**config.mk**
```make
export PLATFORM = ihp-sg13g2
export DESIGN_NAME = fifo_sync_param
export DESIGN_NICKNAME = d
export VERILOG_FILES = /design/src/rtl/fifo_sync_param_pkg.sv /design/src/rtl/fifo_mem_dp.sv /design/src/rtl/fifo_sync_param.sv
export SDC_FILE = /design/constraint.sdc
export NUM_CORES = 1
export LEC_CHECK = 0
export BUFFER_PORTS_ARGS = -buffer_cell sg13g2_buf_2
export CAP_MARGIN = 15
export CORE_MARGIN = 17
export CORE_UTILIZATION = 39
export DETAILED_ROUTE_END_ITERATION = 16
export GPL_ROUTABILITY_DRIVEN = 0
export GPL_TIMING_DRIVEN = 1
export SLEW_MARGIN = 5
export SYNTH_ARGS = -nofsm -noshare
export SYNTH_HDL_FRONTEND = slang
export SYNTH_SLANG_ARGS = --single-unit
```
**constraint.sdc**
```tcl
create_clock -name clk -period 1.6 [get_ports clk]
set_input_delay 0 -clock clk [delete_from_list [all_inputs] [get_ports clk]]
set_output_delay 0 -clock clk [all_outputs]
set_load 0.02 [all_outputs]
```
**src/rtl/fifo_sync_param_pkg.sv**
```systemverilog
// Constants shared by the FIFO, its RAM and the transaction-layer modules.
package fifo_sync_param_pkg;

    localparam int unsigned DEFAULT_DATA_WIDTH = 12;
    localparam int unsigned DEFAULT_ADDR_WIDTH = 3;

    function automatic int unsigned fifo_depth(input int unsigned addr_width);
        return 32'd1 << addr_width;
    endfunction

endpackage

```
**src/rtl/fifo_mem_dp.sv**
```systemverilog
// Single-clock dual-port RAM: one write port and one registered read port.
module fifo_mem_dp
    import fifo_sync_param_pkg::*;
#(
    parameter int unsigned LINE_SIZE    = DEFAULT_DATA_WIDTH,
    parameter int unsigned ADDRESS_SIZE = DEFAULT_ADDR_WIDTH
) (
    input  logic                    i_clk,
    input  logic                    i_rst_n,
    input  logic                    i_wr_en,
    input  logic [ADDRESS_SIZE-1:0] i_wr_addr,
    input  logic [LINE_SIZE-1:0]    i_wr_data,
    input  logic                    i_rd_en,
    input  logic [ADDRESS_SIZE-1:0] i_rd_addr,
    output logic [LINE_SIZE-1:0]    o_rd_data
);

    localparam int unsigned DEPTH = fifo_depth(ADDRESS_SIZE);

    logic [LINE_SIZE-1:0] r_mem [DEPTH];
    logic [LINE_SIZE-1:0] r_rd_data;

    // Storage array has no reset; only the read register is cleared.
    always_ff @(posedge i_clk) begin
        if (i_wr_en) begin
            r_mem[i_wr_addr] <= i_wr_data;
        end
    end

    always_ff @(posedge i_clk or negedge i_rst_n) begin
        if (!i_rst_n) begin
            r_rd_data <= '0;
        end else if (i_rd_en) begin
            r_rd_data <= r_mem[i_rd_addr];
        end
    end

    assign o_rd_data = r_rd_data;

endmodule

```
**src/rtl/fifo_sync_param.sv**
```systemverilog
// Single-clock FIFO with occupancy count, almost-full/empty thresholds and
// sticky overflow/underflow error flags.
module fifo_sync_param
    import fifo_sync_param_pkg::*;
#(
    parameter int unsigned DATA_WIDTH = DEFAULT_DATA_WIDTH,
    parameter int unsigned ADDR_WIDTH = DEFAULT_ADDR_WIDTH,
    parameter int unsigned AF_THRESH  = 6,
    parameter int unsigned AE_THRESH  = 2
) (
    input  logic                  clk,
    input  logic                  reset_L,
    input  logic                  wr_e,
    input  logic [DATA_WIDTH-1:0] data_in,
    input  logic                  rd_e,
    input  logic                  err_clr,
    output logic [DATA_WIDTH-1:0] data_out,
    output logic                  valid_out,
    output logic                  full,
    output logic                  empty,
    output logic                  almost_full,
    output logic                  almost_empty,
    output logic [ADDR_WIDTH:0]   fifo_count,
    output logic                  overflow,
    output logic                  underflow
);

    localparam int unsigned DEPTH = fifo_depth(ADDR_WIDTH);
    localparam int unsigned CNT_W = ADDR_WIDTH + 1;
    localparam logic [CNT_W-1:0] DEPTH_C = CNT_W'(DEPTH);
    localparam logic [CNT_W-1:0] AF_C    = CNT_W'(AF_THRESH);
    localparam logic [CNT_W-1:0] AE_C    = CNT_W'(AE_THRESH);

    if (!((AE_THRESH < AF_THRESH) && (AF_THRESH <= DEPTH))) begin : g_bad_thresh
        $error("fifo_sync_param: need 0 <= AE_THRESH < AF_THRESH <= DEPTH");
    end

    logic [ADDR_WIDTH-1:0] r_wr_ptr;
    logic [ADDR_WIDTH-1:0] r_rd_ptr;
    logic [CNT_W-1:0]      r_count;
    logic                  r_valid;
    logic                  r_overflow;
    logic                  r_underflow;

    logic             w_wr_acc;
    logic             w_rd_acc;
    logic [CNT_W-1:0] w_count_d;
    logic             w_overflow_d;
    logic             w_underflow_d;

    // Flags depend on the registered count only, never on the requests.
    assign full         = (r_count == DEPTH_C);
    assign empty        = (r_count == '0);
    assign almost_full  = (r_count >= AF_C);
    assign almost_empty = (r_count <= AE_C);
    assign fifo_count   = r_count;
    assign valid_out    = r_valid;
    assign overflow     = r_overflow;
    assign underflow    = r_underflow;

    assign w_wr_acc = wr_e && !full;
    assign w_rd_acc = rd_e && !empty;

    always_comb begin
        w_count_d = r_count;
        case ({w_wr_acc, w_rd_acc})
            2'b10:   w_count_d = r_count + 1'b1;
            2'b01:   w_count_d = r_count - 1'b1;
            default: w_count_d = r_count;
        endcase
    end

    // A new error on the same edge as err_clr keeps the flag set.
    always_comb begin
        w_overflow_d  = r_overflow;
        w_underflow_d = r_underflow;
        if (err_clr) begin
            w_overflow_d  = 1'b0;
            w_underflow_d = 1'b0;
        end
        if (wr_e && full) begin
            w_overflow_d = 1'b1;
        end
        if (rd_e && empty) begin
            w_underflow_d = 1'b1;
        end
    end

    always_ff @(posedge clk or negedge reset_L) begin
        if (!reset_L) begin
            r_wr_ptr    <= '0;
            r_rd_ptr    <= '0;
            r_count     <= '0;
            r_valid     <= 1'b0;
            r_overflow  <= 1'b0;
            r_underflow <= 1'b0;
        end else begin
            if (w_wr_acc) begin
                r_wr_ptr <= r_wr_ptr + 1'b1;
            end
            if (w_rd_acc) begin
                r_rd_ptr <= r_rd_ptr + 1'b1;
            end
            r_count     <= w_count_d;
            r_valid     <= w_rd_acc;
            r_overflow  <= w_overflow_d;
            r_underflow <= w_underflow_d;
        end
    end

    fifo_mem_dp #(
        .LINE_SIZE    (DATA_WIDTH),
        .ADDRESS_SIZE (ADDR_WIDTH)
    ) u_mem (
        .i_clk     (clk),
        .i_rst_n   (reset_L),
        .i_wr_en   (w_wr_acc),
        .i_wr_addr (r_wr_ptr),
        .i_wr_data (data_in),
        .i_rd_en   (w_rd_acc),
        .i_rd_addr (r_rd_ptr),
        .o_rd_data (data_out)
    );

endmodule

```
=== Word level (Yosys, flattened, before mapping) ===
Memory sizes are Yosys's and may differ from the RTL's. A register that Yosys moved wholly into a read port is not among the register bits.
Index checks and enable logic that the tools add are counted.
W data, S select, Z words.

* Reduce and logical (&&, ||, !) cells: 11
* Equal/unequal tests: 3
* $add $sub $neg: 4
* Order comparisons: 2
* Multiplexer cells: 6

{| class="wikitable"
|+ Operator list
! operator !! count
|-
| $pmux W4 S2 || 1
|-
| $add A3 B1 Y3 const B || 2
|-
| $reduce_bool A2 Y1 || 3
|-
| $mux W1 || 5
|-
| $add A4 B1 Y4 const B || 1
|-
| $eq A4 B4 Y1 const B || 1
|-
| $ge A4 B3 Y1 const B || 1
|-
| $le A4 B2 Y1 const B || 1
|-
| $logic_and A1 B1 Y1 || 4
|-
| $logic_not A4 Y1 || 1
|-
| $sub A4 B1 Y4 const B || 1
|-
| $logic_not A1 Y1 || 3
|-
| $eq A2 B1 Y1 const B || 1
|-
| $eq A2 B2 Y1 const B || 1
|}

* RAM bits: 96
* Output and inout port bits: 23
* Register bits after elaboration: 13
* Memories kept: 1
* Input port bits: 17

{| class="wikitable"
|+ Memory list
! name !! depth !! width !! rd ports !! clocked after Yosys merged registers in !! wr ports !! line !! text
|-
| u_mem.r_mem || 8 || 12 || 1 || 1 || 1 || fifo_mem_dp.sv:20 || <nowiki>logic [LINE_SIZE-1:0] r_mem [DEPTH];</nowiki>
|}

=== Logic depth before layout (Yosys ltp) ===
Gate-level depths: netlist of the first run.

* Depth after elaboration: 5
* Depth in mapped cells: 7

=== Cells and area by module ===
A second synthesis of the first run with hierarchy kept.

* Cells, all modules: 400
* Area, all modules: 10508.9 um^2

{| class="wikitable"
|+ By module, submodules not included
! module !! instances !! cells each !! area each (um^2)
|-
| fifo_mem_dp || 1 || 324 || 9215.3
|-
| fifo_sync_param || 1 || 76 || 1293.6
|}

=== Worst setup path before layout of the first run ===
No wires, ideal clock.

* Path type: register to register
* From: register r_count[0], in the netlist fifo_count[0]
* To: register r_count[0], in the netlist fifo_count[0]
* Path slack: 0.250 ns
* Cell stages (with the launch flop): 8
* Period minus slack after synthesis: 1.350 ns
* Arrival time: 1.224 ns
* Path through: dfrbpq_1 -> buf_4 -> nor4_1 -> nand2b_1 -> buf_4 -> inv_2 -> xnor2_1 -> xnor2_1

* Longest elaborated chain between the ends: 5
* Elaborated cells between the ends (all ways): 12
* Classes of those cells: add/sub: 2; eq/ne: 3; mux: 1; reduce/logical: 6

{| class="wikitable"
|+ RTL lines
! item !! line !! text
|-
| start, declared || fifo_sync_param.sv:40 || <nowiki>logic [CNT_W-1:0] r_count;</nowiki>
|-
| start signal, assigned || fifo_sync_param.sv:104 || <nowiki>r_count <= w_count_d;</nowiki>
|-
| $logic_not A4 Y1 * || fifo_sync_param.sv:53 || <nowiki>assign empty = (r_count == '0);</nowiki>
|-
| via empty || fifo_sync_param.sv:20 || <nowiki>output logic empty,</nowiki>
|-
| $logic_not A1 Y1 * || fifo_sync_param.sv:62 || <nowiki>assign w_rd_acc = rd_e && !empty;</nowiki>
|-
| $logic_and A1 B1 Y1 * || fifo_sync_param.sv:62 ||
|-
| via u_mem.i_rd_en || fifo_mem_dp.sv:13 || <nowiki>input logic i_rd_en,</nowiki>
|-
| $eq A2 B1 Y1 / $eq A2 B2 Y1 (equally long branches) || fifo_sync_param.sv:66 || <nowiki>case ({w_wr_acc, w_rd_acc})</nowiki>
|-
| $pmux W4 S2 / $reduce_bool A2 Y1 (equally long branches) || - ||
|}

Mark *: on every way through the listed nets, which the timed path passes. The rest lies on a longest branch.
A chain may end at the register's enable or synchronous reset.

=== Final worst setup path of the first run ===
* From: register r_count[1], in the netlist fifo_count[1]
* To: memory u_mem.r_mem[2][4] in the netlist's numbering

* Longest elaborated chain between the ends: 5

{| class="wikitable"
|+ RTL lines
! item !! line !! text
|-
| $eq A4 B4 Y1 || fifo_sync_param.sv:52 || <nowiki>assign full = (r_count == DEPTH_C);</nowiki>
|-
| $logic_not A1 Y1 || fifo_sync_param.sv:61 || <nowiki>assign w_wr_acc = wr_e && !full;</nowiki>
|-
| $logic_and A1 B1 Y1 || fifo_sync_param.sv:61 ||
|-
| $mux W1 || fifo_mem_dp.sv:25 || <nowiki>if (i_wr_en) begin</nowiki>
|-
| $mux W1 (not written as such) || fifo_mem_dp.sv:26 || <nowiki>r_mem[i_wr_addr] <= i_wr_data;</nowiki>
|-
| end, declared || fifo_mem_dp.sv:20 ||
|}

No other way between the ends.

==> results of run 1 <==
==> power by group <==
part	internal (W)	switching [W]	total [W]
Combinational	0.00197	0.00156	0.00353
Clock	0.00297	0.00117	0.00414
Sequential	0.00616	0.000622	0.00678
Total	0.0111	0.00336	0.0145
==> flip-flops by register name, indices dropped and copies added, names as in the netlist <==
| register | count |
|---|---|
| r_rd_ptr | 3 |
| underflow | 1 |
| fifo_count | 4 |
| valid_out | 1 |
| u_mem.r_mem | 96 |
| u_mem.o_rd_data | 12 |
| overflow | 1 |
| r_wr_ptr | 3 |
==> through the flow <==
stage	hold slack, ns	power, W	setup slack, ns	utilization, %
2_1_floorplan	0.0970	0.00934	0.250	-
3_3_place_gp	0.220	0.0102	0.160	43.9
3_5_place_dp	0.235	0.0103	0.136	43.9
4_1_cts	0.201	0.0145	0.120	51.0
5_1_grt	0.232	0.0151	0.0274	51.0
6_report	0.229	0.0145	0.138	51.0
==> worst reg2reg max path, stage delays in order (launching register included) <==
cell      delay (ns)
dfrbpq_1        0.23
nor2_1          0.10
a21o_1          0.21
nor4_2          0.22
buf_1           0.35
mux2_1          0.24
==> cell type report <==
type	instances	share of cell area (%)
Clock buffer	49	11.5
Clock inverter	7	0.290
Inverter	10	0.428
Multi-Input combinational cell	282	29.7
Sequential cell	121	45.1
Tie cell	96	5.31
Timing Repair Buffer	105	7.70
==> worst min path at each step <==
stage | slack [ns] | to | cells after the start | start
after detailed placement | 0.24 | overflow$_DFFE_PN0P_ | 3 | wr_e
final | 0.23 | overflow$_DFFE_PN0P_ | 5 | err_clr
after floorplan | 0.1 | fifo_count[0]$_DFFE_PN0P_ | 0 | reset_L
after global placement | 0.22 | overflow$_DFFE_PN0P_ | 3 | wr_e
after global routing | 0.23 | overflow$_DFFE_PN0P_ | 5 | err_clr
after CTS | 0.20 | underflow$_DFFE_PN0P_ | 5 | err_clr
==> routing by layer <==
metal | vias to the layer above | share of wire (%)
Metal1 | 2036 | -
Metal2 | 1763 | 54
Metal3 | 34 | 44
Metal5 | - | 0
Metal4 | 0 | 1.6
==> cell usage after synthesis, drive strengths merged, types with 2 or more instances <==
cell,count,share of area (%)
a21o,3,0.37
a21oi,5,0.49
a221oi,3,0.42
a22oi,2,0.21
and2,2,0.18
buf,45,4.2
dfrbpq,121,57
inv,10,0.55
mux2,96,17
mux4,12,4.4
nand2,15,1.1
nand2b,49,4.3
nand3,4,0.35
nand4,4,0.42
nor2b,6,0.56
nor4,5,0.95
o21ai,64,5.6
or2,2,0.18
xnor2,8,1.1
==> cell families (layout without fill, tap and decap cells) <==
kind of cell / after synthesis / after routing / synth area share (%)
flops: 121 / 121 / 57.4
mux: 108 / 108 / 21.3
simple gates: 89 / 89 / 8.19
compound gates: 77 / 77 / 7.12
buf+inv: 55 / 171 / 4.73
xor+xnor: 8 / 8 / 1.13
other cells: 1 / 96 / 0.0703
==> results_dict.tcl, run 1 <==
set metrics [dict create \
    fp-row-count 42 \
    initial_utilization_pct 40.1 \
    final_nets 682 \
    mostFrequentLayoutCells "dfrbpq_1, mux2_1, tiehi, o21ai_1, nand2b_1" \
    clkSinkCount 121 \
    metal3_track_utilization_from_global_routing_pct 10.2 \
    register_bit_count_reported_by_yosys 121 \
    crit_buf_inv 1 \
    grt_use_total_pct 6.48 \
    grt.metal2_usage_pct 16.4 \
    worst_skew_late_latency_ns 0.38 \
    use_metal4_pct 0.103 \
    largest_net_degree_at_the_start_of_global_routing 17 \
    power_leakage_nw 892 \
    first_pass_grt_wire_length_um 28400 \
    syn_area_um2 10300 \
    die_span_in_x_um 197 \
    share_of_the_yosys_chip_area_belonging_to_registers_pct 57.4 \
    grt_overflow 0 \
    setup.worst_path.start_class "register" \
    worst_setup_path_end_kind "register" \
    dr_wl_metal3_um 7950 \
    power_density_nw_per_um2 1100 \
    antenna-diode-count 0 \
    wl_per_cell_um 26.9 \
    critical_path_required_ns 1.84 \
    tightest_slew_ns 0.364 \
    count_of_hold_fix_buffers_inserted_at_cts 17 \
    timing.final.crit_share_pct 91.4 \
    finalClockSkew_ns 0.0131 \
    critical_path_fanout_max 8 \
    postSynthAreaPerCell_um2 22.5 \
    max_freq_mhz 684 \
    ir_worst_vdd_mv 13.8 \
    dr_wl_metal4_um 296 \
    design.die.area_um2 38700 \
    drt_iter0_markers 127 \
    regToRegSetupSlack_ns 0.14 \
    cts_tree "built" \
    clock_transition_at_path_regs_ns 0.02 \
    cts.repair_timing.setup_buffer_count 0 \
    detailedRoute.firstPassIterationCount 4 \
    unrepaired_setup_endpoints_after_global_routing "false" \
    timing.reg2reg.worst_path_depth 5 \
    reg2reg_from "fifo_count[1]$_DFFE_PN0P_" \
    status "finished, violations left" \
    synth_cell_types 29 \
    grt_antenna_before_repair 0 \
    final-setup-viol-count 0 \
    filler_cell_count 1391 \
    route.detailed.vias_per_inst 5.72 \
    globalRoute.busiestLayer "Metal2" \
    placedInstanceArea_um2 11300 \
    synthToLayoutAreaGrowth_pct 27.2 \
    max_stage_delay_ns 0.35 \
    ctsResizeCount 0 \
    io_buffers 39 \
    finalCriticalPeriod_ns 1.46 \
    die-height_um 197 \
    dr_total_vias 3833 \
    fanout_violations 1 \
    clk_path_buf_depth 3 \
    critPathCapture "u_mem.r_mem[2][4]$_DFFE_PP_" \
    relSlewSlack_pct 85.5 \
    crit_path_start "fifo_count[1]$_DFFE_PN0P_" \
    cts-root-buf "buf_8" \
    floorplan.core_area_um2 25800 \
    grt_pass1_vias 4124 \
    dp.cells 597 \
    critPathArrivalTime_ns 1.71 \
    count_of_pins_on_the_block_boundary 40 \
    dp_hpwl_um 12800 \
    critical_path.top_delay_family "buffers and inverters" \
    mostFrequentLayoutCell "dfrbpq_1" \
    route.detailed.drc 0 \
    sequential_standard_cell_area_um2 5930 \
    min-delay-path-class "in2reg" \
    instances_no_fill 670 \
    critical-path-slowest-cell "buf_1" \
    multi_input_comb_area_um2 3900 \
    cell_area_after_layout_um2 13100 \
    ant_nets 0 \
    yosys_warnings 1 \
    numCtsBuffers 49 \
    synthesis.instances 459 \
    yosys_most_used_dff "dfrbpq_1" \
    crit_path_cell_trace "nor2_1 > a21o_1 > nor4_2 > buf_1 > mux2_1" \
    cts_h_tree_depth 5 \
    finalHoldViolCount 0 \
    maxCapViolations 0 \
    wirelength_metal2_um 9800 \
    floorplan.tapcells 0 \
    postRouteWirelength_um 18000 \
    path_class "reg2reg" \
    timing.setup.tns_ns 0 \
    violated_checks "max-fanout violations" \
    worstSetupPathDepth 5 \
    regToRegEndpoint "u_mem.r_mem[2][4]$_DFFE_PP_" \
    share_of_cells_above_drive_strength_1_pct 14.9 \
    maxSlewViolCount 0 \
]
Note: power is estimated with default switching activity, not from simulation.
==> run 2: changes to the inputs <==
--- a/config.mk
+++ b/config.mk
@@ -5,6 +5,7 @@
 export SDC_FILE = /design/constraint.sdc
 export NUM_CORES = 1
 export LEC_CHECK = 0
+export ABC_AREA = 1
 export BUFFER_PORTS_ARGS = -buffer_cell sg13g2_buf_2
 export CAP_MARGIN = 15
 export CORE_MARGIN = 17
==> results_dict.tcl, run 2 <==
set metrics [dict create \
    violated_checks "max-fanout violations" \
    cts-root-buf "buf_8" \
    worst_path_most_repeated_cell "nand2_2" \
    synth_largest_area_cell "dfrbpq_1" \
    maxSlewViolCount 0 \
    timing.final.crit_share_pct 86.5 \
    status "finished, violations left" \
    setup.worst_path.start_class "register" \
    design.die.area_um2 38400 \
    relSlewSlack_pct 88.2 \
    clock_transition_at_path_regs_ns 0.02 \
    share_of_cells_above_drive_strength_1_pct 13.6 \
    detailedRoute.firstPassIterationCount 4 \
    final_nets 848 \
    grt_antenna_before_repair 0 \
    synthMostInstantiatedCell "nand2_1" \
    timing.reg2reg.worst_path_depth 7 \
    antenna-diode-count 0 \
    ctsResizeCount 0 \
    critPathArrivalTime_ns 1.61 \
    floorplan.tapcells 0 \
    route.detailed.drc 0 \
    route.detailed.vias_per_inst 5.54 \
    tightest_slew_ns 0.295 \
    worstHoldPathCells 3 \
    ant_nets 0 \
    fp-row-count 42 \
    synth_cell_types 22 \
    syn_area_um2 10200 \
    grt_pass1_vias 4855 \
    postRouteWirelength_um 20000 \
    synthesis.instances 615 \
    holdPathEnd "u_mem.r_mem[6][5]$_DFFE_PP_" \
    dp_hpwl_um 14500 \
    cts_h_tree_depth 5 \
    synth_common_cells "nand2_1, dfrbpq_1, o21ai_1" \
    drt_iter0_markers 225 \
    maxCapViolations 0 \
    first_pass_grt_wire_length_um 31500 \
    crit_path_cell_trace "nor2_2 > nand2_2 > nand2_2 > nor2_1 > nand3_1 > buf_1 > o21ai_1" \
    yosys_most_used_dff "dfrbpq_1" \
    die_span_in_x_um 196 \
    grt_overflow 0 \
    mostFrequentLayoutCell "nand2_1" \
    timing.setup.tns_ns 0 \
    cts_tree "built" \
    mostFrequentLayoutCells "nand2_1, dfrbpq_1, o21ai_1, tiehi, nand3_1" \
    finalClockSkew_ns 0.00698 \
    yosys_warnings 1 \
    clk_path_buf_depth 3 \
    min-delay-path-class "in2reg" \
    cts.repair_timing.setup_buffer_count 0 \
    ir_worst_vdd_mv 18.9 \
    dr_total_vias 4633 \
    critical_path_fanout_max 8 \
    grt_use_total_pct 7.05 \
    regToRegSetupSlack_ns 0.22 \
    final-setup-viol-count 0 \
    finalHoldViolCount 0 \
    path_class "reg2reg" \
    io_buffers 39 \
    power_density_nw_per_um2 1050 \
    share_of_the_yosys_chip_area_belonging_to_registers_pct 58.0 \
    reg2reg_from "fifo_count[0]$_DFFE_PN0P_" \
    wl_per_cell_um 23.9 \
    hp-start "data_in[5]" \
    worst_skew_late_latency_ns 0.36 \
    numCtsBuffers 49 \
    fanout_violations 1 \
    postSynthAreaPerCell_um2 16.6 \
    unrepaired_setup_endpoints_after_global_routing "false" \
    initial_utilization_pct 39.9 \
    floorplan.core_area_um2 25600 \
    critical_path_required_ns 1.82 \
    synthToLayoutAreaGrowth_pct 27.1 \
    registers.top_by_ff_count "u_mem.r_mem" \
    post_synth_main_area_contributors "dfrbpq_1, o21ai_1, nand2_1" \
    register_bit_count_reported_by_yosys 121 \
    count_of_pins_on_the_block_boundary 40 \
    synth_top_cell_area_share_pct 58.0 \
    finalCriticalPeriod_ns 1.38 \
    count_of_hold_fix_buffers_inserted_at_cts 13 \
    largest_net_degree_at_the_start_of_global_routing 17 \
    finalHoldWorstSlack_ns 0.000332 \
    power_leakage_nw 874 \
    max_stage_delay_ns 0.29 \
    largest_reg_flops 96 \
    critical-path-slowest-cell "nand3_1" \
    regToRegEndpoint "u_mem.r_mem[4][0]$_DFFE_PP_" \
    max_freq_mhz 723 \
    worst_setup_path_end_kind "register" \
    clkSinkCount 121 \
    die-height_um 196 \
]
-- run 2: cell types whose count changed in the layout (fill, tap and decap cells not counted), moves of 7 or more --
cell and delta:
a21oi_1 +20, inv_1 +36, mux2_1 -96, mux4_1 -12
nand2_1 +107, nand2_2 +14, nand3_1 +52, nor2_2 +7
o21ai_1 +53
-- run 2: area by class of cell --
| class | count | area [µm²] |
|---|---|---|
| sequential | 121 | 5930 |
| tie | 96 | 697 |
| timing repair buffer | 103 | 938 |
| clock buffer | 49 | 1500 |
| inverter | 47 | 267 |
| clock inverter | 7 | 38.1 |
| fill | 1457 | 12600 |
| multi-input combinational | 413 | 3620 |
-- run 2: worst max path at each step --
stage / from / endpoint / slack [ns]
2_1_floorplan: fifo_count[0]$_DFFE_PN0P_ / u_mem.r_mem[5][0]$_DFFE_PP_ / 0.45
3_3_place_gp: fifo_count[0]$_DFFE_PN0P_ / u_mem.r_mem[2][8]$_DFFE_PP_ / 0.30
3_5_place_dp: fifo_count[0]$_DFFE_PN0P_ / u_mem.r_mem[4][3]$_DFFE_PP_ / 0.23
4_1_cts: fifo_count[0]$_DFFE_PN0P_ / u_mem.r_mem[4][3]$_DFFE_PP_ / 0.22
5_1_grt: fifo_count[0]$_DFFE_PN0P_ / u_mem.r_mem[4][3]$_DFFE_PP_ / 0.06
6_report: fifo_count[0]$_DFFE_PN0P_ / u_mem.r_mem[4][0]$_DFFE_PP_ / 0.22
-- run 2: report_power, final --
part | internal (W) | switching, W
Sequential | 0.00594 | 0.000507
Clock | 0.00297 | 0.00115
Combinational | 0.00117 | 0.00187
Total | 0.0101 | 0.00354
-- run 2: worst max-delay path: cells and delay by family (launching register included) --
kind	cells	cell delay, ns
compound gates	1	0.11
buf+inv	1	0.21
simple gates	5	0.68
flops	1	0.25
-- run 2: logic make-up (layout without fill, tap and decap cells) --
family | after synthesis | after routing | share of synthesized area (%)
other | 1 | 96 | 0.0710
and+or+nand+nor | 254 | 254 | 20.6
xor gates and xnor gates | 7 | 7 | 0.994
buffers and inverters | 80 | 206 | 6.50
AOI/OAI and AO/OA | 152 | 152 | 13.8
DFF | 121 | 121 | 58.0
-- run 2: through the flow --
stage	cells	utilization, %	worst slack [ns]	total power, W	instance area [µm²]
floorplan	710	-	0.455	0.00851	10900
CTS	836	50.8	0.220	0.0137	13000
finish	836	50.8	0.217	0.0136	13000
global route	836	50.8	0.0613	0.0143	13000
detailed placement	767	43.9	0.228	0.00947	11200
global placement	767	43.9	0.299	0.00933	11200
-- run 2: routing by layer --
metal   global-route usage (%)  vias to the layer above  wire [µm]
Metal1                       -                     2466          -
Metal2                    17.1                     2079      10400
Metal3                    11.7                       88       9100
Metal4                       0                        0        463
Metal5                       0                        -          0
==> run 3: changes to the inputs <==
--- a/config.mk
+++ b/config.mk
@@ -8,11 +8,12 @@
 export ABC_AREA = 1
 export BUFFER_PORTS_ARGS = -buffer_cell sg13g2_buf_2
 export CAP_MARGIN = 15
-export CORE_MARGIN = 17
+export CORE_MARGIN = 22
 export CORE_UTILIZATION = 39
 export DETAILED_ROUTE_END_ITERATION = 16
 export GPL_ROUTABILITY_DRIVEN = 0
 export GPL_TIMING_DRIVEN = 1
+export MAX_ROUTING_LAYER = Metal4
 export SLEW_MARGIN = 5
 export SYNTH_ARGS = -nofsm -noshare
 export SYNTH_HDL_FRONTEND = slang
==> results_dict.tcl, run 3 (synthesized netlist as in run 2, its figures left out) <==
set metrics [dict create \
    path_class "reg2reg" \
    initial_utilization_pct 39.8 \
    final-setup-viol-count 0 \
    dr_total_vias 4755 \
    multi_input_comb_area_um2 3620 \
    dp.cells 767 \
    maxSlewViolCount 0 \
    grt_use_total_pct 9.16 \
    sequential_standard_cell_area_um2 5930 \
    critical_path_fanout_max 8 \
    regToRegSetupSlack_ns 0.19 \
    violated_checks "max-fanout violations" \
    postRouteWirelength_um 20300 \
    critPathArrivalTime_ns 1.64 \
    power.switching_w 0.00356 \
    critical_path_required_ns 1.83 \
    fin_total_pwr_w 0.0137 \
    finalClockSkew_ns 0.00403 \
    timing.setup.tns_ns 0 \
    cts-root-buf "buf_8" \
    pwr-share-comb_pct 22.5 \
    unrepaired_setup_endpoints_after_global_routing "false" \
    io_buffers 39 \
    ant_nets 0 \
    regToRegEndpoint "u_mem.r_mem[0][3]$_DFFE_PP_" \
    share_seq_of_total_power_pct 47.2 \
    finalHoldViolCount 0 \
    worst_setup_path_end_kind "register" \
    final_util_pct 50.9 \
    cts.repair_timing.setup_buffer_count 0 \
    clock_transition_at_path_regs_ns 0.02 \
    route.detailed.vias_per_inst 5.66 \
    final_nets 852 \
    place_worst_setup_slack_ns 0.210 \
    drt_iter0_markers 236 \
    power_leakage_nw 881 \
    filler_cell_count 1438 \
    worstHoldPathCells 4 \
    die_span_in_x_um 206 \
    power.internal_w 0.0101 \
    detailedRoute.firstPassIterationCount 5 \
    wl_per_cell_um 24.2 \
    synthToLayoutAreaGrowth_pct 27.8 \
    grt_antenna_before_repair 0 \
    instances_no_fill 840 \
    count_of_hold_fix_buffers_inserted_at_cts 17 \
    mostFrequentLayoutCell "nand2_1" \
    power_density_nw_per_um2 1050 \
    antenna-diode-count 0 \
    timing.final.crit_share_pct 88.2 \
    status "finished, violations left" \
    netSwitchingFraction_pct 26.1 \
    design.die.area_um2 42400 \
    mostFrequentLayoutCells "nand2_1, dfrbpq_1, o21ai_1, tiehi, nand3_1" \
    dp_hpwl_um 14900 \
    min-delay-path-class "in2reg" \
    max_freq_mhz 709 \
    fin_ws_ns 0.189 \
    share_of_cells_above_drive_strength_1_pct 13.8 \
    holdPathEnd "underflow$_DFFE_PN0P_" \
    fanout_violations 1 \
    grt_overflow 0 \
    reg2reg_from "fifo_count[0]$_DFFE_PN0P_" \
    fp-row-count 42 \
    clock_power_share_pct 30.3 \
    first_pass_grt_wire_length_um 32000 \
    largest_reg_flops 96 \
    setup.worst_path.start_class "register" \
    timing.reg2reg.worst_path_depth 7 \
    worst_skew_late_latency_ns 0.37 \
    clkSinkCount 121 \
    die-height_um 206 \
    hp-start "err_clr" \
    floorplan.tapcells 0 \
    finalCriticalPeriod_ns 1.41 \
    relSlewSlack_pct 88.6 \
    grt_pass1_vias 4850 \
    numCtsBuffers 49 \
    route.detailed.drc 0 \
    cts_tree "built" \
    cts_h_tree_depth 5 \
    floorplan.core_area_um2 25700 \
    clk_path_buf_depth 3 \
    tightest_slew_ns 0.285 \
    ctsResizeCount 0 \
    count_of_pins_on_the_block_boundary 40 \
    ir_worst_vdd_mv 13.5 \
    registers.top_by_ff_count "u_mem.r_mem" \
    maxCapViolations 0 \
    largest_net_degree_at_the_start_of_global_routing 17 \
]
-- run 3: changes by cell type in the layout (fill, tap and decap cells not counted), sizes merged --
cell         previous run  this run
dlygate4sd3            13        17
-- run 3: stage by stage --
stage               hold slack (ns)  area (µm²)
finish                        0.218       13100
global route                  0.212       13100
CTS                           0.188       13100
detailed placement            0.159       11200
global placement              0.155       11200
floorplan                    0.0811       10900
-- run 3: layout make-up --
cell class | count | area share [%]
inverters | 47 | 2.04
tie cells | 96 | 5.33
clock inverters | 7 | 0.292
repair buffers | 107 | 7.75
multi-input cells | 413 | 27.7
clock buffers | 49 | 11.5
flip-flops and latches | 121 | 45.4
-- run 3: power groups by stage --
stage	clock network, W	registers [W]	logic (W)
floorplan	0	0.00640	0.00211
detailed placement	0	0.00646	0.00304
CTS	0.00417	0.00644	0.00309
global route	0.00432	0.00655	0.00346
global placement	0	0.00642	0.00294
finish	0.00414	0.00645	0.00308
-- run 3: critical path: stages (launching register included) --
cell	delay [ns]
dfrbpq_1	0.24
nor2_2	0.09
nand2_2	0.05
nand2_2	0.12
nor3_1	0.22
nand2_2	0.24
buf_2	0.18
o21ai_1	0.11
-- run 3: how the worst max path moves through the flow --
stage,start,to,cells past startpoint
floorplan,fifo_count[0]$_DFFE_PN0P_,u_mem.r_mem[5][0]$_DFFE_PP_,9
global placement,fifo_count[0]$_DFFE_PN0P_,u_mem.r_mem[0][0]$_DFFE_PP_,7
detailed placement,fifo_count[0]$_DFFE_PN0P_,u_mem.r_mem[0][3]$_DFFE_PP_,7
CTS,fifo_count[0]$_DFFE_PN0P_,u_mem.r_mem[0][3]$_DFFE_PP_,7
global route,fifo_count[0]$_DFFE_PN0P_,u_mem.r_mem[4][5]$_DFFE_PP_,7
finish,fifo_count[0]$_DFFE_PN0P_,u_mem.r_mem[0][3]$_DFFE_PP_,7
-- run 3: metal layers --
| metal | vias to the layer above | track usage, % | wire length [µm] |
|---|---|---|---|
| Metal5 | - | - | 0 |
| Metal2 | 2180 | 15.9 | 10300 |
| Metal4 | 0 | 0.126 | 505 |
| Metal1 | 2478 | - | - |
| Metal3 | 97 | 11.0 | 9480 |
